--- config.mk ---
export PLATFORM = ihp-sg13g2
export DESIGN_NAME = key_sw_debounce_led
export DESIGN_NICKNAME = d
export VERILOG_FILES = /design/src/rtl/key_sw_debounce_led.sv
export SDC_FILE = /design/constraint.sdc
export NUM_CORES = 1
export LEC_CHECK = 0
export ABC_CLOCK_PERIOD_IN_PS = 1400
export BUFFER_PORTS_ARGS = -buffer_cell sg13g2_buf_2
export CORE_UTILIZATION = 50
export DETAILED_ROUTE_END_ITERATION = 8
export PLACE_DENSITY = 0.75
export SETUP_SLACK_MARGIN = 0.15
export SYNTH_ARGS = -nofsm -noshare
export SYNTH_HDL_FRONTEND = slang
export SYNTH_SLANG_ARGS = --single-unit
--- constraint.sdc ---
create_clock -name clk -period 1.4 [get_ports clk]
set_input_delay 0 -clock clk [delete_from_list [all_inputs] [get_ports clk]]
set_output_delay 0 -clock clk [all_outputs]
set_load 0.05 [all_outputs]
--- src/rtl/key_sw_debounce_led.sv ---
// N-channel key/switch front end: 2-FF synchroniser, per-channel debounce,
// press/release pulses, LED driver (level or toggle) and a wrapping press counter.
module key_sw_debounce_led #(
  parameter int N_CH            = 2,
  parameter int DEBOUNCE_CYCLES = 16,
  parameter int ACTIVE_LOW      = 1,
  parameter int LED_MODE        = 0,
  parameter int EVT_W           = 8
) (
  input  logic             clk,
  input  logic             rst_n,
  input  logic [N_CH-1:0]  key_sw,
  output logic [N_CH-1:0]  key_level,
  output logic [N_CH-1:0]  key_press,
  output logic [N_CH-1:0]  key_release,
  output logic [N_CH-1:0]  led,
  output logic [EVT_W-1:0] press_count
);

  localparam int               CNT_W    = $clog2(DEBOUNCE_CYCLES + 1);
  localparam logic [CNT_W-1:0] CNT_LAST = CNT_W'(DEBOUNCE_CYCLES - 1);

  function automatic logic [EVT_W-1:0] popcount(input logic [N_CH-1:0] v);
    logic [EVT_W-1:0] sum;
    sum = '0;
    for (int i = 0; i < N_CH; i++) begin
      sum = sum + EVT_W'(v[i]);
    end
    return sum;
  endfunction

  logic [N_CH-1:0]  norm_s;
  logic [N_CH-1:0]  sync1_r;
  logic [N_CH-1:0]  sync2_r;
  logic [CNT_W-1:0] cnt_r      [N_CH];
  logic [CNT_W-1:0] cnt_next_s [N_CH];
  logic [N_CH-1:0]  level_next_s;
  logic [N_CH-1:0]  press_next_s;
  logic [N_CH-1:0]  release_next_s;
  logic [N_CH-1:0]  led_next_s;

  // 1 = pressed regardless of board wiring, so reset value 0 means "released"
  assign norm_s = (ACTIVE_LOW != 0) ? ~key_sw : key_sw;

  // Debounce decision per channel: any sample matching the accepted level restarts the count
  always_comb begin
    level_next_s   = key_level;
    press_next_s   = '0;
    release_next_s = '0;
    for (int i = 0; i < N_CH; i++) begin
      cnt_next_s[i] = '0;
      if (sync2_r[i] == key_level[i]) begin
        cnt_next_s[i] = '0;
      end else if (cnt_r[i] != CNT_LAST) begin
        cnt_next_s[i] = cnt_r[i] + CNT_W'(1);
      end else begin
        level_next_s[i]   = sync2_r[i];
        press_next_s[i]   = sync2_r[i];
        release_next_s[i] = ~sync2_r[i];
        cnt_next_s[i]     = '0;
      end
    end
    if (LED_MODE == 0) begin
      led_next_s = level_next_s;
    end else begin
      led_next_s = led ^ press_next_s;
    end
  end

  // State and output registers; reset discards any in-flight debounce or pulse
  always_ff @(posedge clk) begin
    if (!rst_n) begin
      sync1_r     <= '0;
      sync2_r     <= '0;
      key_level   <= '0;
      key_press   <= '0;
      key_release <= '0;
      led         <= '0;
      press_count <= '0;
      for (int i = 0; i < N_CH; i++) begin
        cnt_r[i] <= '0;
      end
    end else begin
      sync1_r     <= norm_s;
      sync2_r     <= sync1_r;
      key_level   <= level_next_s;
      key_press   <= press_next_s;
      key_release <= release_next_s;
      led         <= led_next_s;
      press_count <= press_count + popcount(press_next_s);
      for (int i = 0; i < N_CH; i++) begin
        cnt_r[i] <= cnt_next_s[i];
      end
    end
  end

endmodule
==> flow_summary_export.csv, run 1 <==
group,metric,value,unit
outcome,outcome,"complete, no violations",
global_route,grt_pass1_vias,984,
die,die-area,10600,um2
final_layout,area_growth,28.1,%
timing,skew,0.00753,ns
die,die_w,103,um
final_layout,n_fill_cell,210,
worst_setup_path,end_kind,"register",
placement,post-place-ws,0.0780,ns
worst_setup_path,path_buf_inv,2,
drt,vias,966,
timing,maxSlewViolCount,0,
drt,ant_nets,0,
power_and_ir_drop,p_per_area,463,nW/um2
flow_run,cap_violations,0,
drt,drc,0,
die,taps,0,
drt,routed-wl-metal4,44,um
clock_network,clock_sinks,28,
placement,dpl.cell_count,166,
timing,tightest_slew,0.193,ns
yosys,ys.warnings.count,1,
yosys,syn-instance-count,117,
final_layout,diodes,0,
worst_setup_path,cp_data_arrival_time,1.30,ns
drt,wl_per_cell,19.0,um
yosys,avgSynthCellArea,19.6,um2
worst_hold_path,hp-class,"in2reg",
clock_network,cts_tree,"done",
global_route,antenna_found_initial,0,
timing,maxSlewHeadroom,92.3,%
global_route,grt_use_total,5.16,%
timing,hold_violations,0,
final_layout,final_area,2940,um2
drt,wirelength,3.66,mm
timing,final.setup.tns,0,ns
global_route,grt_pass1_wl,6.02,mm
clock_network,cts_root_buffer,"buf_2",
power_and_ir_drop,ir_drop,0.00627,V
drt,drt_iter0_markers,69,
global_route,grt_max_degree,9,
yosys,syn-cell-area,2300,um2
timing,setup_slack,0.200,ns
placement,hpwl,2.72,mm
die,initial_utilization,53.2,%
die,core_area,4320,um2
global_route,grt_overflow,0,
timing,fin_crit,1.20,ns
die,placementRows,17,
worst_setup_path,worstPathCellList,"nand4_1, nor4_2, buf_2, a21oi_2, buf_1, nor3_2, mux2_1",
drt,wl_metal2,2.27,mm
timing,setup_violations,0,
final_layout,post-route-util,68.1,%
timing,grt_setup_unrepaired,"true",
timing,drv_fanout,0,
worst_setup_path,cpPeakStageDelay,0.22,ns
clock_network,cts_max_level,2,
timing,min_period_over_period,85.7,%
worst_setup_path,cp-start-kind,"register",
clock_network,cts_buffers,5,
clock_network,clk_latency,0.20,ns
yosys,ys_types,24,
drt,highest_layer,"Metal4",
timing,fmax,834,MHz
power_and_ir_drop,p_leak,0.0997,uW
worst_setup_path,cp.required,1.50,ns
yosys,ys_seq_area_share,59.8,%
final_layout,layout_common_cells,"buf_2 (28), tiehi (28), buf_1 (23)",
worst_setup_path,critPathTopFamily,"simple AND/OR/NAND/NOR gates",
die,pin_count,20,
worst_setup_path,crit_type,"reg2reg",
drt,avgViaCountPerCell,5.01,
placement,portBuffers,19,
drt,drtPass1Iterations,4,
die,die_h,103,um
clock_network,clockBufferDepth,2,
clock_network,clk_pin_slew,0.08,ns
placement,placed_area,2680,um2
worst_setup_path,worstPathMaxFanout,4,
drt,metal3_length,1.34,mm
final_layout,drive_above_1_share,23.3,%
final_layout,nets,196,
final_layout,final_cell_count_no_fill,193,
worst_setup_path,critPathSlowestCell,"dfrbpq_2",
placement,gp_congestion,0.470,
yosys,synth-seq-cells,28,
[power by group]
group / switching (uW) / internal, uW / total, uW
sequential: 2.28 / 1080 / 1080
combinational: 21.4 / 10.2 / 31.6
clock: 154 / 95.7 / 249
total: 177 / 1180 / 1360
[final timing paths]
kind	from	endpoint	slack (ns)	cells after the start
worst max-delay path	cnt_r[0][6]$_SDFF_PP0_	press_count[6]$_SDFF_PN0_	0.20	7
worst min-delay path	rst_n	cnt_r[0][5]$_SDFF_PP0_	0.04	3
worst max register to register	cnt_r[0][6]$_SDFF_PP0_	press_count[6]$_SDFF_PN0_	0.20	7
worst min register to register	sync1_r[0]$_SDFF_PN0_	sync2_r[0]$_SDFF_PN0_	0.28	1
[state kept, by name, indices dropped and copies added (netlist names)]
signal	cells
sync2_r	2
key_press	2
led	2
press_count	8
sync1_r	2
key_release	2
cnt_r	10
[final cells by class]
cell class / count / area (um2) / share of cell area [%]
clock buffers: 8 / 67.1 / 2.28
inverters: 4 / 21.8 / 0.741
flip-flops and latches: 28 / 1380 / 47.1
tie cells: 28 / 203 / 6.91
multi-input cells: 79 / 862 / 29.3
repair buffers: 46 / 401 / 13.6
[worst reg2reg max path, delay by kind of cell, from the launching register on]
family / cells / stage delay (ns)
multiplexers: 1 / 0.18
buffers and inverters: 2 / 0.23
AO/OA/AOI/OAI: 1 / 0.10
AND/OR/NAND/NOR: 3 / 0.38
flip-flops: 1 / 0.22
[stage by stage]
step | hold slack [ns] | power, uW
2_1_floorplan | 0.0559 | 1120
3_3_place_gp | 0.114 | 1130
3_5_place_dp | 0.116 | 1130
4_1_cts | 0.0324 | 1370
5_1_grt | 0.0346 | 1400
6_report | 0.0420 | 1360
[synthesized netlist by cell type]
| master | number | area (um2) |
|---|---|---|
| dfrbpq_1 | 28 | 1370 |
| nor2_1 | 16 | 116 |
| o21ai_1 | 9 | 81.6 |
| and2_1 | 8 | 72.6 |
| xor2_1 | 7 | 102 |
| a21oi_1 | 6 | 54.4 |
| nand2_1 | 6 | 43.5 |
| buf_1 | 4 | 29.0 |
| inv_1 | 4 | 21.8 |
| or3_1 | 4 | 50.8 |
| mux2_1 | 3 | 54.4 |
| nand3_1 | 3 | 27.2 |
| xnor2_1 | 3 | 43.5 |
| and4_1 | 2 | 29.0 |
| nand4_1 | 2 | 21.8 |
| nor3_2 | 2 | 32.7 |
| nor4_1 | 2 | 21.8 |
| nor4_2 | 2 | 43.5 |
| a21oi_2 | 1 | 14.5 |
| and4_2 | 1 | 16.3 |
| buf_4 | 1 | 14.5 |
| nor2_2 | 1 | 10.9 |
| or3_2 | 1 | 14.5 |
| tiehi | 1 | 7.26 |
[kinds of logic after synthesis]
kind of cell / after synthesis / synth area share (%)
mux: 3 / 2.37
compound gates: 16 / 6.56
flops: 28 / 59.8
xor+xnor: 10 / 6.32
other cells: 1 / 0.316
simple gates: 50 / 21.8
buf+inv: 9 / 2.85
[per-layer routing]
layer	track usage, %	up-vias
Metal1	-	543
Metal2	15.1	413
Metal3	6.72	10
Metal4	0	0
Metal5	0	-
[timing repair]
action / 4_1_cts / 5_1_grt
endpoints found under the hold margin: 2 / 0
setup buffers: 9 / 8
hold buffers: 2 / 0
setup endpoints to repair: 5 / 7
pin swaps: 6 / 6
resized for setup: 10 / 0
Power figures use the tool's default switching activity.
==> run 2: changes to the inputs <==
==> constraint.sdc (replaced) <==
create_clock -name clk -period 1.4 [get_ports clk]
set_input_delay 0.28 -clock clk [delete_from_list [all_inputs] [get_ports clk]]
set_output_delay 0.28 -clock clk [all_outputs]
set_load 0.05 [all_outputs]
==> flow_summary_export.csv, run 2 (same netlist as run 1, synthesis figures left out) <==
group,metric,value,unit
global_route,grt_pass1_wl,5.67,mm
worst_setup_path,r2r_start,"cnt_r[0][7]$_SDFF_PP0_",
worst_setup_path,crit_type,"reg2reg",
clock_network,clockBufferDepth,2,
die,core_area,4320,um2
worst_setup_path,cp-start-kind,"register",
drt,vias,923,
die,pin_count,20,
drt,ant_nets,0,
worst_setup_path,r2r_slack,0.19,ns
drt,drc,0,
worst_hold_path,hold_start,"key_sw[0]",
placement,portBuffers,19,
timing,maxSlewViolCount,0,
timing,min_period_over_period,86.7,%
clock_network,cts_buffers,5,
timing,fmax,824,MHz
placement,dpl.cell_count,165,
drt,wl_per_cell,19.0,um
clock_network,clk_latency,0.21,ns
outcome,outcome,"complete, no violations",
worst_hold_path,hold_depth,2,
worst_setup_path,cp_data_arrival_time,1.32,ns
final_layout,post-route-util,67.1,%
drt,wl_metal2,2.17,mm
placement,gp_congestion,0.470,
power_and_ir_drop,ir_drop,0.00290,V
timing,setup_violations,0,
clock_network,clock_sinks,28,
clock_network,clk_pin_slew,0.08,ns
clock_network,postCtsHoldBufs,0,
timing,maxSlewHeadroom,93.2,%
drt,metal3_length,1.30,mm
final_layout,final_cell_count_no_fill,186,
timing,fin_crit,1.21,ns
power_and_ir_drop,p_total,1360,uW
die,die_w,103,um
final_layout,nets,189,
final_layout,diodes,0,
timing,skew,0.00802,ns
die,die-area,10600,um2
final_layout,largest_register_ffs,10,
final_layout,regMostFlops,"cnt_r",
drt,routed-wl-metal4,58,um
final_layout,drive_above_1_share,25.8,%
drt,drtPass1Iterations,3,
worst_setup_path,worstPathMaxFanout,4,
die,die_h,103,um
placement,hpwl,2.59,mm
worst_setup_path,rr_endpoint,"press_count[7]$_SDFF_PN0_",
timing,grt_setup_unrepaired,"true",
worst_setup_path,crit_path_end,"press_count[7]$_SDFF_PN0_",
die,taps,0,
clock_network,cts_root_buffer,"buf_2",
clock_network,cts_tree,"done",
final_layout,area_growth,26.2,%
global_route,grt_max_degree,9,
worst_hold_path,hp-class,"in2reg",
global_route,grt_overflow,0,
final_layout,layout_common_cells,"buf_2 (28), tiehi (28), dfrbpq_1 (21)",
worst_setup_path,end_kind,"register",
global_route,antenna_found_initial,0,
drt,wirelength,3.53,mm
final_layout,reg_top3,"cnt_r: 10 flops, press_count: 8 flops",
die,initial_utilization,53.2,%
power_and_ir_drop,p_leak,0.103,uW
drt,avgViaCountPerCell,4.96,
timing,drv_fanout,0,
global_route,grt_use_total,5.09,%
timing,tightest_slew,0.170,ns
timing,hold_violations,0,
clock_network,cts_max_level,2,
global_route,grt_pass1_vias,936,
power_and_ir_drop,p_per_area,469,nW/um2
die,placementRows,17,
worst_setup_path,reg2reg_depth,6,
worst_setup_path,cp.required,1.51,ns
final_layout,n_fill_cell,212,
timing,final.setup.tns,0,ns
flow_run,cap_violations,0,
drt,drt_iter0_markers,60,
worst_setup_path,critPathLaunch,"cnt_r[0][7]$_SDFF_PP0_",
run 2: cell types whose count changed in the layout (fill, tap and decap cells not counted):
| cell | delta |
|---|---|
| buf_4 | -1 |
| a21oi_1 | -3 |
| dlygate4sd3_1 | -2 |
| a21oi_2 | +3 |
| buf_1 | -5 |
| buf_8 | +1 |
run 2: repair_timing:
| item | CTS | global route |
|---|---|---|
| gates cloned | 0 | 0 |
| pin swaps | 3 | 9 |
| hold endpoints to repair | 0 | 0 |
| setup endpoints to repair | 5 | 8 |
| setup buffers | 6 | 7 |
| gates resized for setup | 8 | 5 |
run 2: per-layer routing:
layer	vias to the layer above	GRT usage [%]	share of wire [%]
Metal1	527	-	-
Metal2	384	14.2	62
Metal3	12	7.13	37
Metal4	0	0	1.6
Metal5	-	0	0
run 2: layout make-up:
cell class	count	area [um2]	area share [%]
Multi-Input combinational cell	79	878	30.3
Inverter	4	21.8	0.752
Clock buffer	8	67.1	2.32
Timing Repair Buffer	39	341	11.8
Sequential cell	28	1380	47.8
Tie cell	28	203	7.02
run 2: how the worst min path moves through the flow:
stage / endpoint / slack (ns)
finish: sync1_r[0]$_SDFF_PN0_ / 0.17
CTS: sync1_r[0]$_SDFF_PN0_ / 0.16
detailed placement: sync2_r[0]$_SDFF_PN0_ / 0.25
global route: sync1_r[0]$_SDFF_PN0_ / 0.12
floorplan: sync2_r[0]$_SDFF_PN0_ / 0.25
global placement: sync2_r[0]$_SDFF_PN0_ / 0.25
run 2: critical path: stages (launching register included):
cell      delay (ns)
dfrbpq_2        0.21
nand4_1         0.16
nor4_2          0.16
buf_2           0.13
a21oi_2         0.12
nor4_2          0.16
mux2_1          0.19
run 2: stage by stage:
step                      instance area [um2]  hold slack [ns]  worst slack (ns)
after floorplan                          2510            0.249            0.0867
after global routing                     2900            0.118             0.102
after CTS                                2820            0.156             0.151
after global placement                   2680            0.251             0.141
final                                    2900            0.170             0.186
after detailed placement                 2680            0.255             0.118
run 2: where the power goes:
part	internal (uW)	switching [uW]
combinational	6.85	20.8
sequential	1080	2.05
clock	95.6	156
total	1180	179
==> run 3: changes to the inputs <==
--- a/config.mk
+++ b/config.mk
@@ -5,9 +5,11 @@
 export SDC_FILE = /design/constraint.sdc
 export NUM_CORES = 1
 export LEC_CHECK = 0
+export ABC_AREA = 1
 export ABC_CLOCK_PERIOD_IN_PS = 1400
 export BUFFER_PORTS_ARGS = -buffer_cell sg13g2_buf_2
-export CORE_UTILIZATION = 50
+export CORE_UTILIZATION = 49
+export CTS_CLUSTER_SIZE = 4
 export DETAILED_ROUTE_END_ITERATION = 8
 export PLACE_DENSITY = 0.75
 export SETUP_SLACK_MARGIN = 0.15
==> flow_summary_export.csv, run 3 <==
group,metric,value,unit
yosys,synth_area_leaders,"dfrbpq_1 (63%), nor2_1 (6.6%), inv_1 (5.5%), nor3_1 (5.0%), nand2_1 (3.3%)",
worst_setup_path,crit_type,"reg2reg",
final_layout,n_fill_cell,225,
global_route,grt_max_degree,9,
final_layout,regMostFlops,"cnt_r",
final_layout,largest_register_ffs,10,
final_layout,area_growth,29.3,%
power_and_ir_drop,p_leak,0.100,uW
drt,wl_per_cell,17.6,um
worst_setup_path,r2r_slack,0.09,ns
global_route,antenna_found_initial,0,
yosys,syn-instance-count,128,
final_layout,diodes,0,
global_route,grt_use_total,5.10,%
worst_setup_path,reg2reg_depth,11,
final_layout,multiInputGateArea,691,um2
global_route,grt_pass1_vias,975,
placement,hpwl,2.60,mm
global_route,grt_use_metal3,6.95,%
placement,portBuffers,19,
final_layout,layout_commonest_cell,"tiehi",
yosys,avgSynthCellArea,17.1,um2
timing,hold_violations,0,
die,initial_utilization,51.4,%
final_layout,post-route-util,66.5,%
final_layout,nets,206,
timing,grt_setup_unrepaired,"true",
power_and_ir_drop,switching_share,13.6,%
clock_network,clk_latency,0.21,ns
yosys,ys_types,21,
final_layout,regArea,1380,um2
timing,skew,0.0128,ns
worst_setup_path,cp.required,1.49,ns
placement,post-place-ws,0.0326,ns
global_route,gr-usage-metal2,14.5,%
worst_setup_path,cp-start-kind,"register",
worst_setup_path,end_kind,"register",
global_route,gr-max-usage-layer,"Metal2",
timing,fin_hold_ws,0.173,ns
timing,maxSlewViolCount,0,
clock_network,clockBufferDepth,2,
drt,wl_metal2,2.11,mm
timing,maxSlewHeadroom,93.3,%
global_route,grt_pass1_wl,5.77,mm
worst_hold_path,hp-class,"in2reg",
final_layout,reg_top3,"cnt_r: 10 flops, press_count: 8 flops",
die,taps,0,
yosys,synth_top_cell_area_share,62.6,%
die,die-area,10400,um2
yosys,netlist_top_cells_count,"dfrbpq_1 (28), inv_1 (22), nor2_1 (20)",
drt,drtPass1Iterations,4,
final_layout,drive_above_1_share,24.6,%
drt,metal3_length,1.32,mm
timing,setup_violations,0,
worst_hold_path,hold_start,"key_sw[0]",
flow_run,cap_violations,0,
die,die_w,102,um
clock_network,cts_root_buffer,"buf_2",
timing,fmax,766,MHz
timing,tightest_slew,0.168,ns
drt,wirelength,3.57,mm
placement,dpl.cell_count,175,
power_and_ir_drop,p_int,1180,uW
timing,drv_fanout,0,
power_and_ir_drop,p_per_area,481,nW/um2
power_and_ir_drop,ir_drop,0.00377,V
yosys,ys_seq_area_share,62.6,%
clock_network,cts_max_level,2,
global_route,grt_overflow,0,
power_and_ir_drop,switching_power,185,uW
clock_network,postCtsHoldBufs,0,
yosys,yosysMostFrequentCell,"dfrbpq_1",
drt,avgViaCountPerCell,4.80,
final_layout,layout_common_cells,"tiehi (28), buf_1 (27), buf_2 (25)",
clock_network,clk_pin_slew,0.08,ns
final_layout,final_cell_count_no_fill,203,
yosys,synth-seq-cells,28,
worst_setup_path,cp_data_arrival_time,1.40,ns
clock_network,cts_tree,"done",
timing,fin_crit,1.31,ns
worst_setup_path,r2r_start,"cnt_r[0][1]$_SDFF_PP0_",
die,die_h,102,um
die,pin_count,20,
yosys,ys.warnings.count,1,
outcome,outcome,"complete, no violations",
die,core_area,4260,um2
power_and_ir_drop,p_comb_share,2.0,%
worst_setup_path,worstPathMaxFanout,4,
drt,routed-wl-metal4,144,um
yosys,syn-cell-area,2190,um2
timing,setup_slack,0.0944,ns
placement,gp_congestion,0.490,
clock_network,cts_buffers,5,
drt,ant_nets,0,
yosys,synth_largest_area_cell,"dfrbpq_1",
drt,drc,0,
power_and_ir_drop,power_frac_seq,79.1,%
die,placementRows,17,
worst_hold_path,hold_depth,2,
power_and_ir_drop,clkPwrFrac,18.9,%
timing,min_period_over_period,93.3,%
drt,drt_iter0_markers,49,
global_route,grt_use_metal4,0,%
clock_network,clock_sinks,28,
drt,vias,974,
worst_setup_path,rr_endpoint,"press_count[7]$_SDFF_PN0_",
worst_hold_path,min_to,"sync1_r[0]$_SDFF_PN0_",
yosys,synthFlopType,"dfrbpq_1",
-- run 3: cell types whose count changed after synthesis, sizes merged, moves of 4 or more --
cell,delta
and2,-8
nor3,+12
nand2,+6
nor2,+4
nor2b,+4
xor2,-7
inv,+19
or3,-5
-- run 3: kinds of logic after synthesis --
| kind of cell | count (synthesis) | synth area share, % |
|---|---|---|
| AOI/OAI and AO/OA | 13 | 5.63 |
| buffers and inverters | 27 | 7.29 |
| other | 1 | 0.331 |
| xor gates and xnor gates | 2 | 1.33 |
| and+or+nand+nor | 57 | 22.8 |
| DFF | 28 | 62.6 |
-- run 3: what timing repair did --
action / CTS / global route
gates resized for setup: 11 / 4
endpoints found under the setup margin: 4 / 6
setup buffers: 14 / 6
pin swaps: 5 / 7
-- run 3: power groups by stage --
stage	Clock (uW)	Sequential, uW	Combinational, uW
final	258	1080	27.7
after global routing	305	1070	32.5
after CTS	264	1080	25.7
after detailed placement	0	1100	25.0
after global placement	0	1100	24.2
after floorplan	0	1100	18.5
-- run 3: cell type report --
| type | count | share of cell area (%) |
|---|---|---|
| inverter | 23 | 4.74 |
| clock buffer | 8 | 2.37 |
| sequential | 28 | 48.8 |
| tie | 28 | 7.17 |
| timing repair buffer | 44 | 12.6 |
| multi-input combinational | 72 | 24.4 |
-- run 3: critical path: stages, from the launching register on --
cell and delay (ns):
dfrbpq_2 0.21, nand2_2 0.06, nor3_2 0.08, nand3_1 0.17, nor2_2 0.10, a21oi_2 0.05
nor3_2 0.08, nand3_1 0.12, nor2b_2 0.12, nand2_2 0.07, nand2b_2 0.03, nor2b_2 0.09
-- run 3: how the worst max path moves through the flow --
| stage | cells after the start | slack [ns] | from | endpoint |
|---|---|---|---|---|
| global route | 11 | -0.004 | sync2_r[0]$_SDFF_PN0_ | press_count[7]$_SDFF_PN0_ |
| finish | 11 | 0.09 | cnt_r[0][1]$_SDFF_PP0_ | press_count[7]$_SDFF_PN0_ |
| global placement | 11 | 0.11 | cnt_r[0][0]$_SDFF_PP0_ | press_count[7]$_SDFF_PN0_ |
| floorplan | 11 | 0.05 | cnt_r[0][6]$_SDFF_PP0_ | press_count[7]$_SDFF_PN0_ |
| CTS | 11 | 0.04 | cnt_r[0][1]$_SDFF_PP0_ | press_count[7]$_SDFF_PN0_ |
| detailed placement | 11 | 0.03 | cnt_r[0][0]$_SDFF_PP0_ | press_count[7]$_SDFF_PN0_ |
-- run 3: metal layers --
layer   share of wire [%]  vias up
Metal5                  0        -
Metal4                4.0        0
Metal3                 37       25
Metal2                 59      409
Metal1                  -      540
-- run 3: metrics by stage --
stage	power [uW]	cell area, um2	TNS [ns]
after floorplan	1120	2390	0
after global placement	1130	2570	0
after detailed placement	1130	2570	0
after CTS	1370	2770	0
after global routing	1410	2830	-0.00448
final	1360	2830	0
